`src/rtl/pll_phase_ctrl.sv`:
```
// pll_phase_ctrl: lock supervisor and dynamic phase-shift sequencer for one
// ECP5 EHXPLLL. Runs on the PLL reference clock, qualifies the raw LOCK
// signal, gates a downstream reset, and steps the PLL phase ports one
// command at a time with setup / pulse / settle spacing.
module pll_phase_ctrl #(
  parameter int LOCK_STABLE = 1024,
  parameter int SETUP_CYC   = 2,
  parameter int PULSE_CYC   = 4,
  parameter int SETTLE_CYC  = 16,
  parameter int PHASE_MOD   = 96,
  parameter int PHASE_W     = 8
) (
  input  logic                   clock,
  input  logic                   reset_n,
  input  logic                   pll_locked,
  input  logic                   cmd_valid,
  output logic                   cmd_ready,
  input  logic [1:0]             cmd_sel,
  input  logic                   cmd_dir,
  input  logic [3:0]             cmd_count,
  output logic                   cmd_done,
  output logic [1:0]             phasesel,
  output logic                   phasedir,
  output logic                   phasestep,
  output logic                   phaseloadreg,
  output logic                   lock_stable,
  output logic                   domain_rst_n,
  output logic [4*PHASE_W-1:0]   phase_pos
);

  typedef enum logic [2:0] {LOCK_WAIT, IDLE, SETUP, PULSE, SETTLE} state_e;

  localparam int MAX_CYC = (SETUP_CYC > PULSE_CYC)
                         ? ((SETUP_CYC > SETTLE_CYC) ? SETUP_CYC : SETTLE_CYC)
                         : ((PULSE_CYC > SETTLE_CYC) ? PULSE_CYC : SETTLE_CYC);
  localparam int CYC_W  = $clog2(MAX_CYC + 1);
  localparam int LCNT_W = $clog2(LOCK_STABLE + 1);

  localparam logic [CYC_W-1:0]  SETUP_LAST  = CYC_W'(SETUP_CYC - 1);
  localparam logic [CYC_W-1:0]  PULSE_LAST  = CYC_W'(PULSE_CYC - 1);
  localparam logic [CYC_W-1:0]  SETTLE_LAST = CYC_W'(SETTLE_CYC - 1);
  localparam logic [LCNT_W-1:0] LOCK_LAST   = LCNT_W'(LOCK_STABLE - 1);

  // One phase step with wrap-around in [0, PHASE_MOD-1].
  function automatic logic [PHASE_W-1:0] step_pos(input logic [PHASE_W-1:0] cur,
                                                  input logic up);
    logic [PHASE_W-1:0] top;
    top = PHASE_W'(PHASE_MOD - 1);
    if (up) return (cur == top) ? '0 : cur + 1'b1;
    else    return (cur == '0) ? top : cur - 1'b1;
  endfunction

  state_e                  state_q, state_d;
  logic                    lk_meta_q, lk_s_q;
  logic [LCNT_W-1:0]       lock_cnt_q, lock_cnt_d;
  logic [CYC_W-1:0]        cyc_q, cyc_d;
  logic [3:0]              rem_q, rem_d;
  logic [1:0]              phasesel_q, phasesel_d;
  logic                    phasedir_q, phasedir_d;
  logic [3:0][PHASE_W-1:0] pos_q, pos_d;
  logic                    done_d;
  logic                    cmd_done_q, cmd_ready_q, phasestep_q;
  logic                    lock_stable_q, domain_rst_n_q;
  logic                    handshake;

  assign handshake = cmd_valid && cmd_ready_q;

  // Next-state logic: lock loss overrides everything, else the sequencer steps.
  always_comb begin
    // NOTE: every variable gets a default first so no path leaves it unassigned (no latches).
    state_d    = state_q;
    lock_cnt_d = lock_cnt_q;
    cyc_d      = cyc_q;
    rem_d      = rem_q;
    phasesel_d = phasesel_q;
    phasedir_d = phasedir_q;
    pos_d      = pos_q;
    done_d     = 1'b0;

    if (state_q != LOCK_WAIT && !lk_s_q) begin
      // Relock restores the default phase, so positions restart at zero.
      state_d    = LOCK_WAIT;
      lock_cnt_d = '0;
      cyc_d      = '0;
      rem_d      = '0;
      pos_d      = '0;
    end else begin
      unique case (state_q)
        LOCK_WAIT: begin
          if (!lk_s_q)                  lock_cnt_d = '0;
          else if (lock_cnt_q == LOCK_LAST) state_d = IDLE;
          else                          lock_cnt_d = lock_cnt_q + 1'b1;
        end
        IDLE: begin
          if (handshake) begin
            if (cmd_count == 4'd0) begin
              done_d = 1'b1;
            end else begin
              phasesel_d = cmd_sel;
              phasedir_d = cmd_dir;
              rem_d      = cmd_count;
              cyc_d      = '0;
              state_d    = SETUP;
            end
          end
        end
        SETUP: begin
          if (cyc_q == SETUP_LAST) begin
            cyc_d   = '0;
            state_d = PULSE;
          end else begin
            cyc_d = cyc_q + 1'b1;
          end
        end
        PULSE: begin
          if (cyc_q == PULSE_LAST) begin
            // Leaving PULSE raises phasestep: that edge applies the step.
            cyc_d             = '0;
            state_d           = SETTLE;
            rem_d             = rem_q - 4'd1;
            pos_d[phasesel_q] = step_pos(pos_q[phasesel_q], phasedir_q);
          end else begin
            cyc_d = cyc_q + 1'b1;
          end
        end
        SETTLE: begin
          if (cyc_q == SETTLE_LAST) begin
            cyc_d = '0;
            if (rem_q != 4'd0) begin
              state_d = SETUP;
            end else begin
              state_d = IDLE;
              done_d  = 1'b1;
            end
          end else begin
            cyc_d = cyc_q + 1'b1;
          end
        end
        default: state_d = LOCK_WAIT;
      endcase
    end
  end

  // State, synchroniser and registered outputs (all derived from next state).
  always_ff @(posedge clock or negedge reset_n) begin
    if (!reset_n) begin
      state_q        <= LOCK_WAIT;
      lk_meta_q      <= 1'b0;
      lk_s_q         <= 1'b0;
      lock_cnt_q     <= '0;
      cyc_q          <= '0;
      rem_q          <= '0;
      phasesel_q     <= '0;
      phasedir_q     <= 1'b0;
      // NOTE: the four position registers are reset like any other state; they are flops, not RAM.
      pos_q          <= '0;
      cmd_done_q     <= 1'b0;
      cmd_ready_q    <= 1'b0;
      phasestep_q    <= 1'b1;
      lock_stable_q  <= 1'b0;
      domain_rst_n_q <= 1'b0;
    end else begin
      state_q        <= state_d;
      lk_meta_q      <= pll_locked;
      lk_s_q         <= lk_meta_q;
      lock_cnt_q     <= lock_cnt_d;
      cyc_q          <= cyc_d;
      rem_q          <= rem_d;
      phasesel_q     <= phasesel_d;
      phasedir_q     <= phasedir_d;
      pos_q          <= pos_d;
      cmd_done_q     <= done_d;
      // Ready stays low through the done cycle so a new command lands one cycle later.
      cmd_ready_q    <= (state_d == IDLE) && !done_d;
      phasestep_q    <= (state_d != PULSE);
      lock_stable_q  <= (state_d != LOCK_WAIT);
      domain_rst_n_q <= lock_stable_q;
    end
  end

  assign cmd_ready    = cmd_ready_q;
  assign cmd_done     = cmd_done_q;
  assign phasesel     = phasesel_q;
  assign phasedir     = phasedir_q;
  assign phasestep    = phasestep_q;
  assign phaseloadreg = 1'b1;
  assign lock_stable  = lock_stable_q;
  assign domain_rst_n = domain_rst_n_q;
  assign phase_pos    = pos_q;

endmodule

```
`config.mk`:
```
export PLATFORM = ihp-sg13g2
export DESIGN_NAME = pll_phase_ctrl
export DESIGN_NICKNAME = d
export VERILOG_FILES = /design/src/rtl/pll_phase_ctrl.sv
export SDC_FILE = /design/constraint.sdc
export NUM_CORES = 1
export LEC_CHECK = 0
export ABC_AREA = 1
export BUFFER_PORTS_ARGS = -buffer_cell sg13g2_buf_2
export CAP_MARGIN = 20
export CORE_AREA = 20 20 152 155
export DETAILED_ROUTE_END_ITERATION = 7
export DIE_AREA = 0 0 172 175
export GPL_ROUTABILITY_DRIVEN = 0
export PLACE_DENSITY = 0.54
export RECOVER_POWER = 25
export SLEW_MARGIN = 20
export SYNTH_ARGS = -nofsm -noshare
export SYNTH_HDL_FRONTEND = slang
export SYNTH_SLANG_ARGS = --single-unit
```
`constraint.sdc`:
```
create_clock -name clock -period 3.59 [get_ports clock]
set_input_delay 1.077 -clock clock [delete_from_list [all_inputs] [get_ports clock]]
set_output_delay 1.077 -clock clock [all_outputs]
set_load 0.1 [all_outputs]
```
==> reports/qor.yml, run 1 <==
critPathKind: "flop to output pin"
hold_path.class: "flop to flop"
cts_resized: 0
antenna_cells: 0
cp-start-kind: "flop"
yosys.area.top_type: "dfrbpq_1"
multi_input_area_um2: 2730
cpPeakStageDelay_ps: 270
yosysSeqAreaShare_pct: 50.4
ios: 52
final_area_um2: 7250
routed_wl_mm: 13.0
synth_ff_type: "dfrbpq_1"
antenna_found_initial: 0
seq_power_share_pct: 62.2
cap_violations: 0
drv_fanout: 1
fmax_mhz: 462
grt_overflow: 0
busiest_layer: "Metal2"
maxSlewViolCount: 0
initial_core_util_pct: 36.3
wl_metal3_mm: 6.59
htreeDepth: 4
worstPathCellList: "buf_1, buf_2"
fin_crit_sh_pct: 60.3
power_density_nw_per_um2: 217
fin_crit_ps: 2160
p_leak_uw: 0.654
syn2layout_area_growth_pct: 14.8
synth_nets: 465
setup_viol: 0
grt_max_degree: 17
rsz0062_at_grt: "false"
p_switching_uw: 241
slew-limit-headroom_pct: 81.8
fp.coreArea_um2: 17400
synth_area_leaders: "dfrbpq_1 (50%), nand2_1 (17%), o21ai_1 (5.9%), nor2_1 (4.5%), inv_1 (4.3%)"
avgSynthCellArea_um2: 13.9
power_uw: 1570
grt_pass1_vias: 3191
ff_latch_area_um2: 3180
layout.nets: 544
ir_drop_mv: 3.47
outcome: "finished, violations left"
cts.sinks: 65
grt.total_usage_pct: 6.11
dr.pass1.iters: 4
ctsHoldBuffers: 0
clock_path_buffers: 2
internal-power_uw: 1330
syn_inst: 454
fin_tns_setup_ps: 0
dp_hpwl_mm: 10.2
tapCellCount: 0
cp_slowest_cell: "buf_2"
clk_latency_ps: 330
yosysUniqueCellTypes: 25
die_y_um: 175
synth_top_area_share_pct: 50.4
drt-metal2-wl_mm: 6.20
dpl_cell_area_um2: 6790
yosys_warnings: 1
cts_tree: "done"
cts_setup_buffers: 0
cp.required_ps: 2510
tightest_slew_ps: 456
clkPwrFrac_pct: 36.2
p_sw_share_pct: 15.3
combPwrFrac_pct: 1.6
fillCellCount: 1150
cp_num_buf_inv: 2
synth-seq-cells: 65
crit_family: "buffers and inverters"
clock_skew_ps: 7.57
dieArea_um2: 30100
ant_nets: 0
end_kind: "output pin"
grtUsagemetal3_pct: 11.3
wire_per_inst_um: 23.8
die_w_um: 172
clk_pin_slew_worst_paths_ps: 40
dr_total_vias: 3145
arrival_ps: 1090
drt_iter0_drc: 120
num_rows: 35
cts_made_buffers: 17
netlist_area_um2: 6310
drc_errors: 0
io_buffers: 50
root_buffer: "buf_4"
cp_max_fo: 8
metal4_length_um: 210
hold_viol: 0
violations: "max-fanout violations"
use_metal2_pct: 13.1
grt_first_pass_wirelength_mm: 20.4
metal4_usage_pct: 0.104
layout-drive-gt1-share_pct: 13.7
viasPerCell: 5.76
## synth_stat cells (3+ instances only)
| cell | number |
|---|---|
| buf_1 | 3 |
| nor2b_1 | 9 |
| nor2_2 | 8 |
| nand4_1 | 4 |
| nand2_1 | 148 |
| nand3_1 | 22 |
| nor4_1 | 3 |
| buf_8 | 3 |
| a22oi_1 | 4 |
| nand2b_1 | 4 |
| o21ai_1 | 41 |
| nor3_1 | 14 |
| xnor2_1 | 6 |
| inv_1 | 50 |
| a21oi_1 | 19 |
| nor2_1 | 39 |
| dfrbpq_1 | 65 |
## metrics by stage
step	setup slack [ps]	cells	util [%]	hold slack, ps
detailed placement	1440	514	39.0	184
floorplan	1700	454	-	184
global placement	1500	514	39.0	184
finish	1430	546	41.7	193
CTS	1400	546	41.8	193
global route	1350	546	41.7	195
## logic make-up (layout without fill, tap and decap cells)
logic type | after synthesis | in the layout | share of synthesized area, %
XOR/XNOR | 6 | 6 | 1.38
flip-flops | 65 | 65 | 50.4
AO/OA/AOI/OAI | 66 | 66 | 9.71
buffers and inverters | 58 | 150 | 6.01
AND/OR/NAND/NOR | 258 | 258 | 32.4
other | 1 | 1 | 0.115
## cell usage in the layout (no fill, tap or decap)
master / count
nor3_1: 14
nand2_1: 148
nor2_2: 5
nand2b_1: 4
buf_8: 16
nand4_1: 4
or2_1: 1
buf_1: 17
a21oi_1: 19
a21o_1: 2
buf_4: 1
inv_2: 2
nand2_2: 2
nor4_1: 3
nor2_1: 42
nand3_1: 22
and2_1: 1
xnor2_1: 6
a22oi_1: 4
and3_1: 2
buf_2: 49
inv_1: 65
o21ai_1: 41
tiehi: 1
nor2b_1: 10
dfrbpq_1: 65
## per-layer routing
layer   vias up  part of all wire (%)
Metal1     1677                     -
Metal2     1423                    48
Metal3       45                    51
Metal4        0                   1.6
Metal5        -                     0
## sequential cells by signal (all words and copies together) (netlist names), 2 cells and up
| name | cells |
|---|---|
| rem_q | 4 |
| state_q | 3 |
| lock_cnt_q | 11 |
| phase_pos | 32 |
| phasesel | 2 |
| cyc_q | 5 |
## power by group through the flow
stage	Clock (uW)	Sequential [uW]	Combinational, uW
CTS	582	979	25.1
floorplan	0	989	8.77
global placement	0	989	25.0
global route	615	978	27.4
finish	570	979	24.5
detailed placement	0	989	25.0
## final timing paths
check | start | end | slack [ps] | cells after the start
max | phasesel[0] | phasesel[0] | 1430 | 2
min | lk_meta_q | lk_s_q | 190 | 0
max reg2reg | phasesel[0] | phase_pos[29] | 1730 | 14
min reg2reg | lk_meta_q | lk_s_q | 190 | 0
max in group asynchronous | reset_n | lk_s_q | 1960 | 3
min in group asynchronous | reset_n | phase_pos[18] | 1040 | 1
## cell type report
cell class / count / share of cell area (%)
Inverter: 52 / 3.95
Clock buffer: 17 / 5.41
Clock inverter: 15 / 1.13
Tie cell: 1 / 0.100
Multi-Input combinational cell: 330 / 37.6
Sequential cell: 65 / 43.9
Timing Repair Buffer: 66 / 7.83
Power figures use the tool's default switching activity.
==> run 2, diff against run 1 <==
--- a/config.mk
+++ b/config.mk
@@ -12,7 +12,7 @@
 export DETAILED_ROUTE_END_ITERATION = 7
 export DIE_AREA = 0 0 172 175
 export GPL_ROUTABILITY_DRIVEN = 0
-export PLACE_DENSITY = 0.54
+export PLACE_DENSITY = 0.56
 export RECOVER_POWER = 25
 export SLEW_MARGIN = 20
 export SYNTH_ARGS = -nofsm -noshare
==> constraint.sdc (replaced) <==
create_clock -name clock -period 1.92 [get_ports clock]
set_input_delay 0.576 -clock clock [delete_from_list [all_inputs] [get_ports clock]]
set_output_delay 0.576 -clock clock [all_outputs]
set_load 0.1 [all_outputs]
==> reports/qor.yml, run 2 (synthesized netlist as in run 1, its figures left out) <==
cp_slowest_cell: "dfrbpq_1"  # was buf_2
cts.sinks: 65  # unchanged
ios: 52  # unchanged
cts_made_buffers: 17  # unchanged
die_y_um: 175  # unchanged
grt_pass1_vias: 3251  # was 3191
outcome: "finished, violations left"  # unchanged
cts_setup_buffers: 0  # unchanged
layout_commonest_cell: "nand2_1"  # unchanged
hold_path.class: "flop to flop"  # unchanged
arrival_ps: 1880  # was 1090 ps
final_area_um2: 7340  # was 7250 um^2
cp-start-kind: "flop"  # unchanged
fmax_mhz: 598
cts_resized: 0  # unchanged
p_leak_uw: 0.655  # was 0.654 uW
antenna_cells: 0  # unchanged
grt.total_usage_pct: 5.92  # was 6.11%
syn2layout_area_growth_pct: 16.2  # was 14.8%
ant_nets: 0  # unchanged
layout_common_cells: "nand2_1 (148), inv_1 (65), dfrbpq_1 (65)"  # unchanged
tightest_slew_ps: 466  # was 456 ps
cp_num_buf_inv: 1  # was 2
dpl_cell_area_um2: 6870  # was 6790 um^2
dr_total_vias: 3219  # was 3145
clk_pin_slew_worst_paths_ps: 30  # was 40 ps
dieArea_um2: 30100  # unchanged
die_w_um: 172  # unchanged
fin_util_pct: 42.2  # was 41.7%
cts_tree: "done"  # unchanged
dr.pass1.iters: 4  # unchanged
worstPathCellList: "buf_1, nand3_1, nand2_1, nor2_1, nor3_1, nand2_1, nor2_1, nor2_1, o21ai_1, nand2_2, nand2_1, nand2_1"  # was buf_1, buf_2
io_buffers: 50  # unchanged
maxSlewViolCount: 0  # unchanged
end_kind: "flop"  # was output pin
largest_reg_flops: 32  # unchanged
num_rows: 35  # unchanged
hold_viol: 0  # unchanged
layout-drive-gt1-share_pct: 14.2  # was 13.7%
cap_violations: 0  # unchanged
drc_errors: 0  # unchanged
crit_family: "simple AND/OR/NAND/NOR gates"  # was buffers and inverters
clock_path_buffers: 2  # unchanged
rsz0062_at_grt: "false"  # unchanged
violations: "max-fanout violations"  # unchanged
routed_wl_mm: 12.8  # was 13.0 mm
clock_skew_ps: 3.87  # was 7.57 ps
fin_tns_setup_ps: 0  # unchanged
slew-limit-headroom_pct: 81.4  # was 81.8%
setup_viol: 0  # unchanged
dp_hpwl_mm: 10.1  # was 10.2 mm
antenna_found_initial: 0  # unchanged
cp.required_ps: 2130  # was 2510 ps
ir_drop_mv: 6.52  # was 3.47 mV
grt_first_pass_wirelength_mm: 20.2  # was 20.4 mm
cp_max_fo: 7  # was 8
wire_per_inst_um: 23.1  # was 23.8 um
tapCellCount: 0  # unchanged
clk_latency_ps: 330  # about the same
critPathKind: "flop to flop"  # was flop to output pin
cpMostUsedCell: "nand2_1"
power_uw: 2930  # was 1570 uW
root_buffer: "buf_4"  # unchanged
initial_core_util_pct: 36.3  # unchanged
fin_crit_sh_pct: 87.0
fp.coreArea_um2: 17400  # unchanged
drt_iter0_drc: 91  # was 120
ctsHoldBuffers: 0  # unchanged
viasPerCell: 5.79  # was 5.76
fin_crit_ps: 1670
grt_overflow: 0  # unchanged
power_density_nw_per_um2: 400  # was 217 nW/um^2
htreeDepth: 4  # unchanged
cpPeakStageDelay_ps: 260  # was 270 ps
drv_fanout: 1  # unchanged
layout.nets: 554  # was 544
grt_max_degree: 17  # unchanged
==> run 2: cell count changes in the layout (fill, tap and decap cells not counted) <==
cell     previous run  this run
nor2b_2             0         1
nor2_1             42        39
nor2_2              5         8
nor2b_1            10         9
buf_1              17        27
==> run 2: worst reg2reg max path, stage delays in order (launching register included) <==
cell,delay (ps)
dfrbpq_1,260
buf_1,190
nand3_1,110
nand2_1,70
nor2_1,110
nor3_1,180
nand2_1,160
nor2_1,100
nor2_1,60
o21ai_1,120
nand2_2,100
nand2_1,50
nand2_1,50
==> run 2: per-layer routing <==
metal | global-route usage [%] | routed length, um | vias to the layer above
Metal1 | - | - | 1704
Metal2 | 13.3 | 6320 | 1462
Metal3 | 10.6 | 6320 | 53
Metal4 | 0 | 200 | 0
Metal5 | 0 | 0 | -
==> run 2: cell type report <==
| class | instances | area, um^2 |
|---|---|---|
| Timing Repair Buffer | 76 | 640 |
| Sequential cell | 65 | 3180 |
| Tie cell | 1 | 7.26 |
| Multi-Input combinational cell | 330 | 2740 |
| Clock buffer | 17 | 392 |
| Fill cell | 1120 | 10100 |
| Clock inverter | 15 | 81.6 |
| Inverter | 52 | 287 |
==> run 2: final timing paths <==
| check | start | endpoint | slack, ps | depth (start not counted) |
|---|---|---|---|---|
| worst min-delay path | lk_meta_q | lk_s_q | 190 | 0 |
| worst max-delay path | phasesel[1] | phase_pos[22] | 250 | 12 |
| max in group asynchronous | reset_n | rem_q[3] | 840 | 4 |
| worst min register to register | lk_meta_q | lk_s_q | 190 | 0 |
| min in group asynchronous | reset_n | phase_pos[8] | 520 | 1 |
| worst max register to register | phasesel[1] | phase_pos[22] | 250 | 12 |
==> run 2: where the power goes <==
group | switching, uW | internal [uW]
clock network | 404 | 650
registers | 3.74 | 1830
logic | 31.8 | 15.8
==> run 2: metrics by stage <==
stage / hold slack (ps) / std cells / setup slack [ps]
after global placement: 186 / 523 / 306
after global routing: 196 / 556 / 68.8
final: 193 / 556 / 249
after floorplan: 184 / 454 / 235
after CTS: 194 / 556 / 272
after detailed placement: 186 / 524 / 297
